--- config.mk ---
export PLATFORM = asap7
export DESIGN_NAME = vga_draw_controller
export DESIGN_NICKNAME = d
export VERILOG_FILES = /design/src/rtl/vga_pkg.sv /design/src/rtl/vga_rect_walker.sv /design/src/rtl/vga_draw_controller.sv
export SDC_FILE = /design/constraint.sdc
export NUM_CORES = 1
export LEC_CHECK = 0
export BUFFER_PORTS_ARGS = -buffer_cell BUFx2_ASAP7_75t_R
export CAP_MARGIN = 10
export CORE_ASPECT_RATIO = 1.4
export CORE_MARGIN = 2
export CORE_UTILIZATION = 40
export CORNER = BC
export DETAILED_ROUTE_END_ITERATION = 10
export GPL_TIMING_DRIVEN = 0
export PLACE_DENSITY = 0.71
export SYNTH_ARGS = -nofsm -noshare
export SYNTH_HDL_FRONTEND = slang
export SYNTH_SLANG_ARGS = --single-unit
--- constraint.sdc ---
# times in ps, capacitances in fF
create_clock -name Slow_Clock -period 263 [get_ports Slow_Clock]
set_clock_uncertainty 5 [all_clocks]
set_input_delay 26.3 -clock Slow_Clock [delete_from_list [all_inputs] [get_ports Slow_Clock]]
set_output_delay 26.3 -clock Slow_Clock [all_outputs]
set_load 5 [all_outputs]
--- src/rtl/vga_pkg.sv ---
// ---------------------------------------------------------------------------
// vga_pkg: shared definitions for the frame-buffer draw front end.
//   FB_WIDTH / FB_HEIGHT : frame-buffer geometry (160x120)
//   COLOR_BITS           : RGB333 pixel width
//   COORD_BITS           : coordinate input width
//   rgb333_t, fill_state_t, rect_cmd_t, clip_max()
// ---------------------------------------------------------------------------
package vga_pkg;

  localparam int FB_WIDTH   = 160;
  localparam int FB_HEIGHT  = 120;
  localparam int COLOR_BITS = 9;
  localparam int COORD_BITS = 8;

  typedef logic [COLOR_BITS-1:0] rgb333_t;

  typedef enum logic [1:0] {
    IDLE,
    SETUP,
    FILL,
    DONE
  } fill_state_t;

  typedef struct packed {
    logic [COORD_BITS-1:0] x0;
    logic [COORD_BITS-1:0] y0;
    logic [COORD_BITS-1:0] x1;
    logic [COORD_BITS-1:0] y1;
    rgb333_t               color;
  } rect_cmd_t;

  // Clamp a far corner to the last valid coordinate.
  function automatic logic [COORD_BITS-1:0] clip_max(input logic [COORD_BITS-1:0] v,
                                                     input logic [COORD_BITS-1:0] lim);
    return (v > lim) ? lim : v;
  endfunction

endpackage

--- src/rtl/vga_rect_walker.sv ---
// ---------------------------------------------------------------------------
// vga_rect_walker: latches and clips a fill command, flags empty rectangles
// and walks the raster (x innermost) one pixel per advance.
//   clk                 : clock
//   load                : capture x0/y0/x1/y1/color_in (far corner clipped)
//   start               : position the walker on (x0, y0)
//   advance             : step to the next pixel of the raster
//   cur_x, cur_y, color : current fill pixel
//   last                : current pixel is the clipped (x1, y1)
//   empty               : clipped rectangle contains no pixels
// Holds only datapath state, so it carries no reset.
// ---------------------------------------------------------------------------
module vga_rect_walker
  import vga_pkg::*;
(
  input  logic                  clk,
  input  logic                  load,
  input  logic [COORD_BITS-1:0] x0,
  input  logic [COORD_BITS-1:0] y0,
  input  logic [COORD_BITS-1:0] x1,
  input  logic [COORD_BITS-1:0] y1,
  input  logic [COLOR_BITS-1:0] color_in,
  input  logic                  start,
  input  logic                  advance,
  output logic [COORD_BITS-1:0] cur_x,
  output logic [COORD_BITS-1:0] cur_y,
  output logic [COLOR_BITS-1:0] color,
  output logic                  last,
  output logic                  empty
);

  localparam logic [COORD_BITS-1:0] X_MAX = COORD_BITS'(FB_WIDTH - 1);
  localparam logic [COORD_BITS-1:0] Y_MAX = COORD_BITS'(FB_HEIGHT - 1);
  localparam logic [COORD_BITS-1:0] X_LIM = COORD_BITS'(FB_WIDTH);
  localparam logic [COORD_BITS-1:0] Y_LIM = COORD_BITS'(FB_HEIGHT);

  rect_cmd_t             cmd_q, cmd_d;
  logic [COORD_BITS-1:0] cur_x_q, cur_x_d;
  logic [COORD_BITS-1:0] cur_y_q, cur_y_d;

  always_comb begin
    cmd_d = cmd_q;
    if (load) begin
      cmd_d.x0    = x0;
      cmd_d.y0    = y0;
      cmd_d.x1    = clip_max(x1, X_MAX);
      cmd_d.y1    = clip_max(y1, Y_MAX);
      cmd_d.color = color_in;
    end
  end

  // Raster step: wrap x back to x0 and bump y at the end of each row.
  always_comb begin
    cur_x_d = cur_x_q;
    cur_y_d = cur_y_q;
    if (start) begin
      cur_x_d = cmd_q.x0;
      cur_y_d = cmd_q.y0;
    end else if (advance) begin
      if (cur_x_q == cmd_q.x1) begin
        cur_x_d = cmd_q.x0;
        cur_y_d = cur_y_q + 1'b1;
      end else begin
        cur_x_d = cur_x_q + 1'b1;
      end
    end
  end

  always_ff @(posedge clk) begin
    cmd_q   <= cmd_d;
    cur_x_q <= cur_x_d;
    cur_y_q <= cur_y_d;
  end

  // An origin off-screen is empty even though the clipped far corner is valid.
  assign empty = (cmd_q.x0 > cmd_q.x1) || (cmd_q.y0 > cmd_q.y1) ||
                 (cmd_q.x0 >= X_LIM)   || (cmd_q.y0 >= Y_LIM);
  assign last  = (cur_x_q == cmd_q.x1) && (cur_y_q == cmd_q.y1);
  assign cur_x = cur_x_q;
  assign cur_y = cur_y_q;
  assign color = cmd_q.color;

endmodule

--- src/rtl/vga_draw_controller.sv ---
// ---------------------------------------------------------------------------
// vga_draw_controller: frame-buffer write-port front end. Arbitrates a
// single-pixel port against a rectangle-fill engine, one write per clock.
//   Slow_Clock, Reset_N (async, active-low)
//   Pix_Valid/Pix_Ready, Pix_X, Pix_Y, Pix_Color       : pixel port
//   Rect_Valid/Rect_Ready, Rect_X0..Y1, Rect_Color      : fill command
//   Fill_Busy, Fill_Done                                : fill status
//   Enable_Draw, Draw_X, Draw_Y, Draw_Color             : registered write
// Optional (macro VGA_DRAW_STATS_EN): Draw_Count write counter with
// synchronous Stats_Clear.
// ---------------------------------------------------------------------------
module vga_draw_controller
  import vga_pkg::*;
#(
  parameter int FAIR_LIMIT = 4
) (
  input  logic                  Slow_Clock,
  input  logic                  Reset_N,
  input  logic                  Pix_Valid,
  output logic                  Pix_Ready,
  input  logic [COORD_BITS-1:0] Pix_X,
  input  logic [COORD_BITS-1:0] Pix_Y,
  input  logic [COLOR_BITS-1:0] Pix_Color,
  input  logic                  Rect_Valid,
  output logic                  Rect_Ready,
  input  logic [COORD_BITS-1:0] Rect_X0,
  input  logic [COORD_BITS-1:0] Rect_Y0,
  input  logic [COORD_BITS-1:0] Rect_X1,
  input  logic [COORD_BITS-1:0] Rect_Y1,
  input  logic [COLOR_BITS-1:0] Rect_Color,
  output logic                  Fill_Busy,
  output logic                  Fill_Done,
  output logic                  Enable_Draw,
  output logic [31:0]           Draw_X,
  output logic [31:0]           Draw_Y,
  output logic [31:0]           Draw_Color
`ifdef VGA_DRAW_STATS_EN
  ,
  output logic [31:0]           Draw_Count,
  input  logic                  Stats_Clear
`endif
);

  localparam int FAIR_W = $clog2(FAIR_LIMIT + 1);

  fill_state_t           state_q, state_d;
  logic                  active_q;
  logic [FAIR_W-1:0]     fair_q, fair_d;
  logic                  rr_q, rr_d;
  logic                  busy_q, busy_d;
  logic                  done_q, done_d;
  logic                  en_q, en_d;
  logic [COORD_BITS-1:0] dx_q, dx_d;
  logic [COORD_BITS-1:0] dy_q, dy_d;
  rgb333_t               dc_q, dc_d;

  logic                  in_fill, pix_grant, pix_write, fill_write, rect_acc;
  logic [COORD_BITS-1:0] cur_x, cur_y;
  rgb333_t               fill_color;
  logic                  walk_last, walk_empty;

  vga_rect_walker u_walker (
    .clk      (Slow_Clock),
    .load     (rect_acc),
    .x0       (Rect_X0),
    .y0       (Rect_Y0),
    .x1       (Rect_X1),
    .y1       (Rect_Y1),
    .color_in (Rect_Color),
    .start    (state_q == SETUP),
    .advance  (fill_write),
    .cur_x    (cur_x),
    .cur_y    (cur_y),
    .color    (fill_color),
    .last     (walk_last),
    .empty    (walk_empty)
  );

  // Arbitration: the pixel port wins unless it has starved a running fill
  // for FAIR_LIMIT consecutive cycles. active_q keeps Pix_Ready low in reset.
  always_comb begin
    in_fill    = (state_q == FILL);
    pix_grant  = active_q && Pix_Valid &&
                 !(in_fill && (fair_q == FAIR_W'(FAIR_LIMIT)));
    pix_write  = pix_grant && (Pix_X < COORD_BITS'(FB_WIDTH)) &&
                 (Pix_Y < COORD_BITS'(FB_HEIGHT));
    fill_write = in_fill && !pix_grant;
    rect_acc   = (state_q == IDLE) && rr_q && Rect_Valid;
  end

  always_comb begin
    state_d = state_q;
    case (state_q)
      IDLE:    if (rect_acc) state_d = SETUP;
      SETUP:   state_d = walk_empty ? IDLE : FILL;
      FILL:    if (fill_write && walk_last) state_d = DONE;
      DONE:    state_d = IDLE;
      default: state_d = IDLE;
    endcase

    done_d = ((state_q == SETUP) && walk_empty) || (fill_write && walk_last);
    busy_d = (state_d != IDLE);
    rr_d   = (state_d == IDLE);

    fair_d = fair_q;
    if (!in_fill || fill_write) fair_d = '0;
    else if (pix_grant)         fair_d = fair_q + 1'b1;

    en_d = pix_write || fill_write;
    dx_d = dx_q;
    dy_d = dy_q;
    dc_d = dc_q;
    if (pix_write) begin
      dx_d = Pix_X;
      dy_d = Pix_Y;
      dc_d = Pix_Color;
    end else if (fill_write) begin
      dx_d = cur_x;
      dy_d = cur_y;
      dc_d = fill_color;
    end
  end

  // ---- grant -> registered write port / status ----
  always_ff @(posedge Slow_Clock or negedge Reset_N) begin
    if (!Reset_N) begin
      state_q  <= IDLE;
      active_q <= 1'b0;
      fair_q   <= '0;
      rr_q     <= 1'b0;
      busy_q   <= 1'b0;
      done_q   <= 1'b0;
      en_q     <= 1'b0;
      dx_q     <= '0;
      dy_q     <= '0;
      dc_q     <= '0;
    end else begin
      state_q  <= state_d;
      active_q <= 1'b1;
      fair_q   <= fair_d;
      rr_q     <= rr_d;
      busy_q   <= busy_d;
      done_q   <= done_d;
      en_q     <= en_d;
      dx_q     <= dx_d;
      dy_q     <= dy_d;
      dc_q     <= dc_d;
    end
  end

  assign Pix_Ready   = pix_grant;
  assign Rect_Ready  = rr_q;
  assign Fill_Busy   = busy_q;
  assign Fill_Done   = done_q;
  assign Enable_Draw = en_q;
  assign Draw_X      = {{(32-COORD_BITS){1'b0}}, dx_q};
  assign Draw_Y      = {{(32-COORD_BITS){1'b0}}, dy_q};
  assign Draw_Color  = {{(32-COLOR_BITS){1'b0}}, dc_q};

`ifdef VGA_DRAW_STATS_EN
  logic [31:0] cnt_q, cnt_d;

  // Clear beats increment when both land in the same cycle.
  always_comb begin
    cnt_d = cnt_q;
    if (Stats_Clear)  cnt_d = '0;
    else if (en_q)    cnt_d = cnt_q + 32'd1;
  end

  always_ff @(posedge Slow_Clock or negedge Reset_N) begin
    if (!Reset_N) cnt_q <= '0;
    else          cnt_q <= cnt_d;
  end

  assign Draw_Count = cnt_q;
`endif

endmodule

# Word level (Yosys, flattened, before mapping)
# Cells that the tools add are included.
dict set report totals {
  reg_bits 92
  inputBits 70
  out_inout_bits 101
  word_cells 80
}
dict set report op_classes {
  n_addsub 3
  magnitude_cmp 8
  eq_ne 6
  mux 18
  n_reduce_logical 28
}
# operator n
set ops {}
lappend ops {{2-to-1 mux 8 bit} 10}
lappend ops {{2-to-1 mux 9 bit} 2}
lappend ops {{adder 8 x 1 -> 8 bit, second input constant} 2}
lappend ops {{== test 8 bit} 2}
lappend ops {{greater-than comparator 8 bit} 2}
lappend ops {{logical AND 1 bit} 11}
lappend ops {{nonzero test 2 bit} 5}
lappend ops {{>= comparator 8 x 7 -> 1 bit, second input constant} 1}
lappend ops {{>= comparator 8 bit, second input constant} 1}
lappend ops {{greater-than comparator 8 x 7 -> 1 bit, second input constant} 1}
lappend ops {{greater-than comparator 8 bit, second input constant} 1}
lappend ops {{< comparator 8 x 7 -> 1 bit, second input constant} 1}
lappend ops {{< comparator 8 bit, second input constant} 1}
lappend ops {{case mux 2 bit (4 select lines)} 1}
lappend ops {{logical OR 1 bit} 6}
lappend ops {{2-to-1 mux 2 bit} 3}
lappend ops {{2-to-1 mux 3 bit} 2}
lappend ops {{== test 2 bit, second input constant} 2}
lappend ops {{zero test 2 bit} 2}
lappend ops {{adder 3 x 1 -> 3 bit, second input constant} 1}
lappend ops {{== test 3 bit, second input constant} 1}
lappend ops {{zero test 1 bit} 3}
lappend ops {{== test 2 x 1 -> 1 bit, second input constant} 1}
lappend ops {{AND reduction 2 bit} 1}

# Longest topological paths before layout
# Gate-level depths: netlist (run 1).
dict set report depth {
  ltp_word 10
  ltp_mapped 9
  mapped_depth_nobuf 7
}

# Modules after synthesis
# Synthesis (run 1) repeated with hierarchy kept, for this count alone.
dict set report unflattened {
  cells_unflattened 616
  area_unflattened_um2 77.318
}
# module n_inst cells_per_inst area_each_um2 seq_area_each_um2
set by_module_without_submodules {}
lappend by_module_without_submodules {vga_rect_walker 1 353 45.023 16.621}
lappend by_module_without_submodules {vga_draw_controller 1 263 32.295 13.268}

# Least setup slack after synthesis (run 1)
# Ideal clock, no wire load.
dict set report synth_timing {
  path_type {register -> register}
  from {register state_q[1]}
  to {register dc_q[8]}
  setup_ps 14.9
  t_arrival_ps 207.9
  required_ps 243.1
  path_slack_ps 35.2
  path_stages_with_launch 10
  n_path_buf 2
  period_less_slack_ps 227.8
  cell_sequence {DFFASRHQNx1 -> INVx2 -> AND2x4 -> AOI21x1 -> AND3x4 -> OR2x2 -> BUFx6f -> BUFx6f -> NOR2x1 -> AO221x1}
}
dict set report synth_between {
  elab_chain_len 7
  elab_cells_between_ends 10
  cone_classes {1 x eq/ne; 1 x mux; 8 x reduce/logical}
}
# item line_no
set synth_rtl {}
lappend synth_rtl {{start, declared} vga_draw_controller.sv:46} ;# fill_state_t state_q, state_d;
lappend synth_rtl {{start signal, assigned} vga_draw_controller.sv:138} ;# state_q <= state_d;
lappend synth_rtl {{== test 2 bit *} vga_draw_controller.sv:82} ;# in_fill = (state_q == FILL);
lappend synth_rtl {{logical AND 1 bit *} vga_draw_controller.sv:84} ;# !(in_fill && (fair_q == FAIR_W'(FAIR_LIMIT)));
lappend synth_rtl {{zero test 1 bit *} vga_draw_controller.sv:84}
lappend synth_rtl {{logical AND 1 bit *} vga_draw_controller.sv:83} ;# pix_grant = active_q && Pix_Valid &&
lappend synth_rtl {{via Pix_Ready} vga_draw_controller.sv:20} ;# output logic Pix_Ready,
lappend synth_rtl {{logical AND 1 bit / zero test 1 bit (equally long branches)} {vga_draw_controller.sv:85, vga_draw_controller.sv:87}}
lappend synth_rtl {{logical AND 1 bit (on tied branches)} {vga_draw_controller.sv:85, vga_draw_controller.sv:87}}
lappend synth_rtl {{2-to-1 mux 9 bit / nonzero test 2 bit (equally long branches)} -}
lappend synth_rtl {{end signal, assigned} vga_draw_controller.sv:136} ;# dc_q <= '0;
lappend synth_rtl {{end signal, assigned} vga_draw_controller.sv:147} ;# dc_q <= dc_d;
lappend synth_rtl {{end, declared} vga_draw_controller.sv:55} ;# rgb333_t dc_q, dc_d;
# Mark *: on every way through the listed nets, which the timed path passes. The rest lies on a longest branch.
# A chain may end at the register's enable or synchronous reset.

# Worst setup path after layout (run 1)
dict set report layout_timing {
  from {register u_walker.cur_x_q[4] (netlist: u_walker.cur_x[4])}
  to {register u_walker.cur_x_q[2] (netlist: u_walker.cur_x[2])}
}
dict set report layout_between {
  elab_chain_len 4
}
# item line_no
set layout_rtl {}
lappend layout_rtl {{start, declared} vga_rect_walker.sv:38} ;# logic [COORD_BITS-1:0] cur_x_q, cur_x_d;
lappend layout_rtl {{start signal, assigned} vga_rect_walker.sv:71} ;# cur_x_q <= cur_x_d;
lappend layout_rtl {{== test 8 bit} vga_rect_walker.sv:60} ;# if (cur_x_q == cmd_q.x1) begin
lappend layout_rtl {{2-to-1 mux 8 bit} vga_rect_walker.sv:60}
lappend layout_rtl {{2-to-1 mux 8 bit} vga_rect_walker.sv:59} ;# end else if (advance) begin
lappend layout_rtl {{2-to-1 mux 8 bit} vga_rect_walker.sv:56} ;# if (start) begin
# No other way between the ends. The select of a mux whose other input is x is not followed.

==> flow_metrics.py, run 1 <==
metrics = {
    "setup_path": {
        "worstSetupEndpointType": "register",
        "crit_chain": "XOR2x2 -> OR4x1 -> OR5x1 -> NAND2x2 -> BUFx6f -> NOR2x2 -> AO21x1 -> AOI21x1",
        "critPathSlowestCell": "DFFHQNx1",
        "r2r_start": "u_walker.cur_x[4]$_DFFE_PP_",
        "r2r_slack_ps": 21,
        "crit_path_start_kind": "register",
        "required_ps": 298,
        "cpPeakStageDelay_ps": 53,
        "worstSetupPathType": "reg -> reg",
        "arrival_ps": 277,
        "startpoint": "u_walker.cur_x[4]$_DFFE_PP_",
        "crit_fanout": 10,
    },
    "synthesis": {
        "synth_async_sr_flop_share": 0.3804,
        "ys_types": 39,
        "synth-main-ff-cell": "DFFHQNx1",
        "ys_ff_latch": 92,
        "yosys-top-cells-area": "DFFHQNx1 22%, DFFASRHQNx1 18%, BUFx2 8.5%",
        "yosysWarnings": 1,
        "syn-cell-area_sq_um": 73.88,
        "netlist_instances": 572,
        "synth_top_area_frac": 0.2250,
        "syn_area_per_cell_sq_um": 0.1292,
        "yosysTopAreaCell": "DFFHQNx1",
        "ys_seq_area_frac": 0.4046,
    },
    "clock_tree": {
        "clkSinkCount": 92,
        "cts_hold_buf": 103,
        "worstSkewPairLatency_ps": 50,
        "clk_pin_slew_worst_paths_ps": 22,
        "postCtsSetupBuffers": 0,
        "cts_resized": 0,
        "clockBufferDepth": 2,
        "clockRootBuffer": "BUFx4",
        "htreeDepth": 3,
        "cts_tree": "done",
        "cts-buffers-inserted": 9,
    },
    "power_and_ir_drop": {
        "p_clk_frac": 0.123,
        "internal-power_mw": 1.934,
        "swShare": 0.3827,
        "p_seq_frac": 0.371,
        "static-leakage-power_nw": 54.38,
        "p_sw_mw": 1.199,
        "cellPowerDensity_nw_per_um2": 31710,
        "power_frac_comb": 0.506,
        "irDropWorstVdd_mv": 6.864,
    },
    "floorplan": {
        "die_h_um": 20.08,
        "pin_count": 171,
        "rows": 58,
        "start_util": 0.4140,
        "die_area_sq_um": 310.9,
        "core_sq_um": 178.4,
        "die_x_um": 15.49,
    },
    "finish": {
        "final_core_util": 0.5538,
        "area_growth_pct": 33.77,
        "diodes": 0,
        "fin_nets": 961,
        "final_layout_size_suffix_gt1_frac": 0.4643,
    },
    "placed_design": {
        "io_buffer_count": 99,
        "gp_congestion": 0.5548,
        "dp_hpwl_mm": 1.442,
        "pre_cts_slack_ps": 22.15,
    },
    "global_routing": {
        "grt_max_degree": 36,
        "grt_pass1_wl_mm": 2.812,
        "overflow": 0,
        "first_global_vias": 5473,
        "groute.usage.overall": 0.07010,
    },
    "route": {
        "route.vias.total": 5716,
        "vias_per_cell": 5.648,
        "dr.pass1.iters": 4,
        "post_drt_wl_per_cell_um": 1.792,
        "drc": 0,
        "ant_nets": 0,
        "drtIter0Drc": 137,
        "wl_mm": 1.813,
    },
    "sta": {
        "fin_setup_tns_ps": 0,
        "rsz0062_at_grt": "false",
        "slew_violations": 0,
        "hold_viol": 0,
        "post-route-period-util": 0.9197,
        "period_minus_slack_ps": 241.9,
        "fmax_mhz": 4134,
        "slew_headroom": 0.5819,
        "setup_ws_ps": 21.11,
        "worstMarginPinSlew_ps": 133.8,
        "setup_viol": 0,
    },
    "min_path": {
        "min_path_type": "in -> reg",
        "hold_start": "Rect_X1[5]",
    },
    "run": {
        "drv_cap": 0,
    },
    "outcome": {
        "outcome": "finished clean",
    },
}
==> critical path, delay by kind of cell (launching register included) <==
kind,cells,cell delay [ps]
compound gates,2,28
xor+xnor,1,27
buf+inv,1,21
flops,1,53
simple gates,4,95
==> stage by stage <==
step / cells / hold WS, ps / power (mW) / area, sq um
final: 1012 / 2.237 / 3.133 / 98.82
after global routing: 1012 / 1.077 / 3.236 / 98.82
after CTS: 1011 / 1.106 / 3.140 / 98.75
after detailed placement: 892 / 35.31 / 2.730 / 89.07
after global placement: 892 / 34.72 / 2.720 / 89.07
after floorplan: 677 / 4.397 / 2.470 / 78.47
==> path summary, 6_finish.rpt <==
check,end,cells past startpoint
hold reg to reg,u_walker.cur_x[7]$_DFFE_PP_,1
setup / recovery,u_walker.cur_x[2]$_DFFE_PP_,8
max in group asynchronous,active_q$_DFF_PN0_,3
setup reg to reg,u_walker.cur_x[2]$_DFFE_PP_,8
min in group asynchronous,dc_q[8]$_DFFE_PN0P_,3
hold / removal,u_walker.cmd_q[22]$_SDFFCE_PN0P_,5
==> logic make-up after synthesis <==
logic type	count (synthesis)	share of synthesized area
xor gates and xnor gates	31	0.06730
AOI/OAI and AO/OA	137	0.2161
adders and majority gates	2	0.003552
other	2	0.001184
buffers and inverters	181	0.1482
and+or+nand+nor	127	0.1591
DFF	92	0.4046
==> Yosys cell counts, types with 2 or more instances <==
| master | count |
|---|---|
| AND2x2 | 28 |
| AND3x1 | 6 |
| AND4x1 | 8 |
| AO21x1 | 46 |
| AO221x1 | 27 |
| AO22x1 | 7 |
| AO32x1 | 2 |
| AOI21x1 | 3 |
| AOI22x1 | 8 |
| BUFx2 | 86 |
| BUFx6f | 5 |
| DFFASRHQNx1 | 35 |
| DFFHQNx1 | 57 |
| INVx1 | 89 |
| MAJx2 | 2 |
| NAND2x1 | 9 |
| NAND2x2 | 2 |
| NOR2x1 | 36 |
| OA211x2 | 5 |
| OA21x2 | 18 |
| OA22x2 | 6 |
| OAI21x1 | 7 |
| OAI22x1 | 5 |
| OR2x2 | 9 |
| OR3x1 | 19 |
| OR4x1 | 5 |
| XNOR2x2 | 15 |
| XOR2x2 | 16 |
==> flip-flops by register name (all words and copies together), names as in the netlist, 2 cells and up <==
signal	cells
u_walker.cur_x	8
fair_q	3
dx_q	8
dy_q	8
u_walker.cur_y	8
u_walker.color	9
u_walker.cmd_q	32
state_q	2
dc_q	9
==> per-layer routing <==
layer	track usage	part of all wire	wire length, um	up-vias
M7	0	0	0	-
M6	0	0	0	0
M5	0.02744	0.055	100	0
M4	0.02617	0.089	162	84
M3	0.1506	0.49	896	314
M2	0.1365	0.36	653	2960
M1	-	-	-	2358
==> layout make-up <==
| class | count | area, sq um |
|---|---|---|
| Buffer | 91 | 6.998 |
| Inverter | 90 | 3.951 |
| Multi-Input combinational cell | 297 | 32.95 |
| Tap cell | 116 | 3.383 |
| Clock buffer | 13 | 1.983 |
| Timing Repair Buffer | 203 | 14.80 |
| Tie cell | 107 | 4.680 |
| Clock inverter | 3 | 0.1895 |
| Sequential cell | 92 | 29.89 |
| Fill cell | 998 | 79.61 |
==> power by group through the flow <==
stage	Sequential, mW	Clock (mW)	Combinational, mW
3_3_place_gp	1.18	0	1.54
6_report	1.16	0.387	1.58
2_1_floorplan	1.15	0	1.32
4_1_cts	1.16	0.389	1.59
5_1_grt	1.18	0.402	1.65
3_5_place_dp	1.18	0	1.55
==> cell usage in the layout (no fill, tap or decap), types with 3 or more instances in the layout <==
cell,count
BUFx6f,5
XNOR2x2,15
OR2x2,9
OAI22x1,5
OAI21x1,7
BUFx4,9
DFFASRHQNx1,35
OA211x2,5
AND3x1,6
AO21x1,46
TIELOx1,71
OR3x1,19
AND4x1,8
AND2x2,28
AO221x1,27
BUFx2,290
AOI22x1,8
XOR2x2,16
OR4x1,5
AO22x1,7
INVx1,90
OA21x2,18
TIEHIx1,36
DFFHQNx1,57
OA22x2,6
NAND2x1,9
NOR2x1,36
AOI21x1,3
Power figures use the tool's default switching activity.
==> run 2: changes to the inputs <==
- BUFFER_PORTS_ARGS: -buffer_cell BUFx2_ASAP7_75t_R -> default
- DONT_BUFFER_PORTS: default -> 1
- PLACE_DENSITY: 0.71 -> 0.63
- SYNTH_HIERARCHICAL: default -> 1
- SYNTH_MINIMUM_KEEP_SIZE: default -> 0
==> run 2 against run 1 <==
Clock-buffer cell count down 2. Via count up 1.0%. Non-clock buffer count down 64. Final cell count down 3.2%. Synthesized cell count up 7.7%. Critical path depth up 1. Total power up 1.9%. Area after synthesis up 4.7%. Routed wire length up 4.5%. Largest power group unchanged.
==> flow_metrics.py, run 2 <==
metrics = {
    "synthesis": {
        "synth-main-ff-cell": "DFFHQNx1",
        "synth_top_area_frac": 0.2150,
        "yosys-top-cells-area": "DFFHQNx1 21%, DFFASRHQNx1 17%, BUFx2 9.0%",
        "yosysWarnings": 33,
        "netlist_instances": 616,
        "synth.most_common_cell": "BUFx2",
        "yosysTopAreaCell": "DFFHQNx1",
        "synth_async_sr_flop_share": 0.3804,
        "synthTopCellsByCount": "95 x BUFx2, 92 x INVx1, 57 x DFFHQNx1",
        "ys_seq_area_frac": 0.3866,
        "syn_area_per_cell_sq_um": 0.1255,
        "ys_ff_latch": 92,
        "syn-cell-area_sq_um": 77.32,
        "ys_types": 39,
    },
    "setup_path": {
        "required_ps": 294,
        "crit_fanout": 4,
        "worstSetupEndpointType": "register",
        "worstSetupPathType": "reg -> reg",
        "crit_path_start_kind": "register",
        "arrival_ps": 278,
    },
    "route": {
        "ant_nets": 0,
        "post_drt_wl_per_cell_um": 1.934,
        "wl_mm": 1.895,
        "drc": 0,
        "dr.pass1.iters": 4,
        "route.vias.total": 5774,
        "vias_per_cell": 5.892,
        "drtIter0Drc": 75,
    },
    "finish": {
        "fin_area_sq_um": 96.46,
        "final_layout_size_suffix_gt1_frac": 0.4430,
        "top_register": "u_walker/cmd_q",
        "final_common_cell": "BUFx2",
        "final_cell_mix": "218 x BUFx2, 92 x INVx1, 71 x TIELOx1",
        "largest_register_ffs": 32,
        "area_growth_pct": 24.76,
        "fillCellCount": 1015,
        "fin_nets": 925,
        "diodes": 0,
        "multi_input_area_sq_um": 35.02,
        "seqCellArea_sq_um": 29.89,
    },
    "placed_design": {
        "place_area_sq_um": 85.41,
        "dp_hpwl_mm": 1.519,
        "io_buffer_count": 0,
        "gp_congestion": 0.5753,
    },
    "run": {
        "drv_cap": 0,
    },
    "global_routing": {
        "overflow": 0,
        "grt_max_degree": 32,
        "first_global_vias": 5648,
        "grt_pass1_wl_mm": 2.913,
        "groute.usage.overall": 0.07022,
    },
    "power_and_ir_drop": {
        "cellPowerDensity_nw_per_um2": 33100,
        "irDropWorstVdd_mv": 6.068,
        "static-leakage-power_nw": 54.90,
    },
    "clock_tree": {
        "worstSkewPairLatency_ps": 50,
        "cts-buffers-inserted": 9,
        "clk_pin_slew_worst_paths_ps": 20,
        "cts_tree": "done",
        "postCtsSetupBuffers": 0,
        "clockRootBuffer": "BUFx4",
        "cts_hold_buf": 123,
        "htreeDepth": 3,
        "cts_resized": 0,
        "clockBufferDepth": 2,
        "clkSinkCount": 92,
    },
    "floorplan": {
        "start_util": 0.4092,
        "pin_count": 171,
        "die_x_um": 15.75,
        "rows": 60,
        "die_area_sq_um": 322.1,
        "die_h_um": 20.45,
        "core_sq_um": 189.0,
    },
    "sta": {
        "fmax_mhz": 4045,
        "fin_setup_tns_ps": 0,
        "slew_headroom": 0.6406,
        "post-route-period-util": 0.9400,
        "period_minus_slack_ps": 247.2,
        "slew_violations": 0,
        "rsz0062_at_grt": "false",
        "worstMarginPinSlew_ps": 115.0,
        "hold_viol": 0,
        "setup_viol": 0,
    },
    "outcome": {
        "outcome": "finished clean",
    },
    "min_path": {
        "min_path_type": "in -> reg",
    },
}
-- run 2: worst paths after layout --
kind                       slack (ps)                                to  cells after the start                    startpoint
min reg2reg                        40       u_walker/color[0]$_DFFE_PP_                      2   u_walker/color[0]$_DFFE_PP_
max                                16               Fill_Busy$_DFF_PN0_                      9  u_walker/cmd_q[38]$_DFFE_PP_
min in group asynchronous           6               dc_q[2]$_DFFE_PN0P_                      3                       Reset_N
max reg2reg                        16               Fill_Busy$_DFF_PN0_                      9  u_walker/cmd_q[38]$_DFFE_PP_
max in group asynchronous         195               dy_q[0]$_DFFE_PN0P_                      4                       Reset_N
min                                 5  u_walker/cmd_q[23]$_SDFFCE_PN0P_                      4                    Rect_X1[6]
-- run 2: layout make-up --
| class | instances | share of cell area |
|---|---|---|
| Buffer | 107 | 0.08600 |
| Clock buffer | 11 | 0.01436 |
| Clock inverter | 5 | 0.007255 |
| Inverter | 92 | 0.04172 |
| Multi-Input combinational cell | 323 | 0.3631 |
| Sequential cell | 92 | 0.3099 |
| Tap cell | 120 | 0.03628 |
| Tie cell | 107 | 0.04852 |
| Timing Repair Buffer | 123 | 0.09296 |
-- run 2: critical path, stage by stage (launching register included) --
cell and delay [ps]:
DFFHQNx1 50, INVx1 14, AO22x1 21, OA211x2 26
OA22x2 19, OA22x2 19, OR5x1 37, INVx1 8
AO21x1 18, OR2x2 16
-- run 2: kinds of logic (layout without fill, tap and decap cells) --
family / after synthesis / in the layout / synth area share
buf+inv: 199 / 338 / 0.1593
simple gates: 157 / 157 / 0.1884
compound gates: 128 / 128 / 0.1852
flops: 92 / 92 / 0.3866
xor+xnor: 38 / 38 / 0.07939
other cells: 2 / 107 / 0.001131
-- run 2: metrics by stage --
stage | power (mW) | utilization | instances | hold slack (ps) | setup slack, ps
floorplan | 2.605 | - | 721 | 4.397 | 32.85
global placement | 2.746 | 0.4520 | 841 | 5.649 | 18.95
detailed placement | 2.765 | 0.4520 | 841 | 5.770 | 18.67
CTS | 3.205 | 0.5105 | 980 | 3.168 | 14.75
global route | 3.305 | 0.5105 | 980 | 2.631 | 8.598
finish | 3.192 | 0.5105 | 980 | 4.851 | 15.77
-- run 2: metal layers --
layer / wire (um) / global-route usage
M6: 0 / 0
M2: 676 / 0.1370
M7: 0 / 0
M4: 189 / 0.02814
M5: 122 / 0.03056
M3: 906 / 0.1467
-- run 2: power breakdown --
part	leakage (nW)	total, mW	switching (mW)	internal (mW)
clock network	1.53	0.344	0.196	0.148
registers	12.7	1.17	0.214	0.958
logic	40.6	1.68	0.802	0.874
total	54.9	3.19	1.21	1.98
==> run 3: changes to the inputs <==
- ABC_AREA: default -> 1
- CTS_BUF_LIST: default -> BUFx8_ASAP7_75t_R
==> run 3 against run 2 <==
Total power rose by 16%. Sequential cell count did not move. Setup slack better by 7.2 ps. Sequential share of layout area fell by 3.1 points. Via count up 2.3%. Core utilization increased by 0.099 points. Fmax grew 3.0%. Sequential power is 3% higher. First-iteration DRC count up 52%. Critical path type is now reg -> out. Largest power group unchanged.
==> flow_metrics.py, run 3 <==
metrics = {
    "power_and_ir_drop": {
        "cellPowerDensity_nw_per_um2": 34620,
        "p_sw_mw": 1.592,
        "static-leakage-power_nw": 60.68,
        "irDropWorstVdd_mv": 8.524,
        "p_clk_frac": 0.103,
        "power_frac_comb": 0.571,
        "internal-power_mw": 2.116,
        "swShare": 0.4294,
        "p_seq_frac": 0.326,
        "power.total_mw": 3.708,
    },
    "sta": {
        "slew_violations": 0,
        "fmax_mhz": 4167,
        "rsz0062_at_grt": "false",
        "post-route-period-util": 0.9125,
        "slew_headroom": 0.5703,
        "setup_viol": 0,
        "hold_viol": 0,
        "period_minus_slack_ps": 240.0,
        "holdWs_ps": 0.8567,
        "worstMarginPinSlew_ps": 137.5,
        "setup_ws_ps": 23.00,
    },
    "clock_tree": {
        "cts_tree": "done",
        "htreeDepth": 3,
        "cts-buffers-inserted": 9,
        "clk_pin_slew_worst_paths_ps": 16,
        "clockBufferDepth": 2,
        "clockRootBuffer": "BUFx8",
        "worstSkewPairLatency_ps": 43,
        "clkSinkCount": 92,
    },
    "placed_design": {
        "pre_cts_slack_ps": -20.20,
        "place_area_sq_um": 94.35,
        "io_buffer_count": 0,
        "dp_hpwl_mm": 1.552,
        "gp_congestion": 0.5566,
    },
    "finish": {
        "area_growth_pct": 24.44,
        "final_core_util": 0.5115,
        "top_register": "u_walker/cmd_q",
        "diodes": 0,
        "final_layout_size_suffix_gt1_frac": 0.3648,
        "final_common_cell": "BUFx2",
        "largest_register_ffs": 32,
        "final_cell_mix": "236 x BUFx2, 92 x INVx1, 86 x NOR2x1",
        "fin_nets": 1030,
        "fin_area_sq_um": 107.1,
    },
    "synthesis": {
        "ys_seq_area_frac": 0.3472,
        "yosysWarnings": 33,
        "yosys-top-cells-area": "DFFHQNx1 19%, DFFASRHQNx1 15%, NOR2x1 8.8%",
        "synth_async_sr_flop_share": 0.3804,
        "synth_top_area_frac": 0.1931,
        "syn-cell-area_sq_um": 86.08,
        "synth-main-ff-cell": "DFFHQNx1",
        "netlist_instances": 700,
        "syn_area_per_cell_sq_um": 0.1230,
        "yosysTopAreaCell": "DFFHQNx1",
        "ys_types": 36,
        "synthTopCellsByCount": "93 x BUFx2, 93 x INVx1, 87 x NOR2x1",
        "ys_ff_latch": 92,
    },
    "min_path": {
        "min_path_type": "in -> reg",
    },
    "floorplan": {
        "die_area_sq_um": 350.2,
        "start_util": 0.4110,
        "pin_count": 171,
        "core_sq_um": 209.4,
        "die_x_um": 16.40,
        "rows": 63,
        "die_h_um": 21.36,
    },
    "global_routing": {
        "grt_max_degree": 36,
        "grt_pass1_wl_mm": 2.987,
        "groute.usage.overall": 0.06706,
        "overflow": 0,
        "first_global_vias": 5772,
    },
    "route": {
        "drc": 0,
        "ant_nets": 0,
        "route.vias.total": 5909,
        "vias_per_cell": 5.416,
        "wl_mm": 1.916,
        "dr.pass1.iters": 2,
        "drtIter0Drc": 114,
        "post_drt_wl_per_cell_um": 1.756,
    },
    "outcome": {
        "outcome": "finished clean",
    },
    "setup_path": {
        "worstSetupEndpointType": "output pin",
        "required_ps": 232,
        "worstSetupPathType": "reg -> out",
        "arrival_ps": 209,
        "crit_fanout": 10,
        "crit_path_start_kind": "register",
    },
    "run": {
        "drv_cap": 0,
    },
}
==> run 3: cell types whose count changed after synthesis, moves of 13 or more <==
cell,delta
OR3x1,-33
AND2x2,-19
XNOR2x2,-13
XOR2x2,+15
OA211x2,-30
AOI21x1,+14
NAND2x1,+54
OR4x1,-28
NOR2x1,+75
AOI22x1,+25
OAI21x1,+39
==> run 3: stage by stage <==
| stage | setup TNS [ps] | std cells |
|---|---|---|
| final | 0 | 1091 |
| after global routing | 0 | 1091 |
| after CTS | 0 | 1079 |
| after detailed placement | -110.3 | 931 |
| after global placement | -111.4 | 931 |
| after floorplan | 0 | 805 |
==> run 3: worst paths after layout <==
check	start	slack (ps)	end	cells after the start
worst max-delay path	fair_q[0]$_DFF_PN0_	23	Pix_Ready	6
worst max register to register	fair_q[1]$_DFF_PN0_	32	u_walker/cur_y[7]$_DFFE_PP_	9
worst min-delay path	Rect_Y1[2]	0.9	u_walker/cmd_q[11]$_SDFFCE_PN1P_	4
min in group asynchronous	Reset_N	2	dy_q[0]$_DFFE_PN0P_	2
max in group asynchronous	Reset_N	211	fair_q[1]$_DFF_PN0_	2
worst min register to register	u_walker/cmd_q[9]$_SDFFCE_PN1P_	38	u_walker/cmd_q[9]$_SDFFCE_PN1P_	1
==> run 3: per-layer routing <==
layer | up-vias | global-route usage | wire length (um)
M7 | - | 0 | 0
M6 | 2 | 0 | 0
M3 | 265 | 0.1347 | 898
M4 | 67 | 0.03137 | 216
M2 | 3052 | 0.1366 | 716
M5 | 2 | 0.02457 | 84
M1 | 2521 | - | -
==> run 3: cell families after synthesis <==
| logic type | count (synthesis) | synth area share |
|---|---|---|
| buffers and inverters | 205 | 0.1463 |
| and+or+nand+nor | 199 | 0.2149 |
| AOI/OAI and AO/OA | 152 | 0.1987 |
| DFF | 92 | 0.3472 |
| xor gates and xnor gates | 43 | 0.08113 |
| adders and majority gates | 7 | 0.01067 |
| other | 2 | 0.001016 |
==> run 3: area by class of cell <==
| cell class | count | area [sq um] |
|---|---|---|
| clock buffers | 9 | 1.575 |
| tie cells | 107 | 4.680 |
| plain buffers | 106 | 8.165 |
| repair buffers | 145 | 10.59 |
| clock inverters | 7 | 0.6124 |
| multi-input cells | 401 | 43.57 |
| flip-flops and latches | 92 | 29.89 |
| fillers | 1157 | 102.3 |
| well taps | 126 | 3.674 |
| inverters | 98 | 4.374 |
==> run 3: power groups by stage <==
stage | sequential (mW) | clock [mW] | combinational (mW)
after global placement | 1.23 | 0 | 1.95
final | 1.21 | 0.383 | 2.12
after floorplan | 1.20 | 0 | 1.83
after CTS | 1.21 | 0.390 | 2.13
after global routing | 1.23 | 0.405 | 2.22
after detailed placement | 1.23 | 0 | 1.96
==> run 3: what timing repair did <==
item,4_1_cts,5_1_grt
setup buffers,1,0
gates resized for setup,2,0
setup endpoints to repair,7,6
pin swaps,0,0
hold endpoints to repair,100,13
hold buffers,131,13
==> run 3: critical path: stages (launching register included) <==
cell and delay, ps:
DFFASRHQNx1 47, BUFx3 20, NAND2x1 12, NOR2x1 11, AOI21x1 16, BUFx3 28
BUFx4f 27
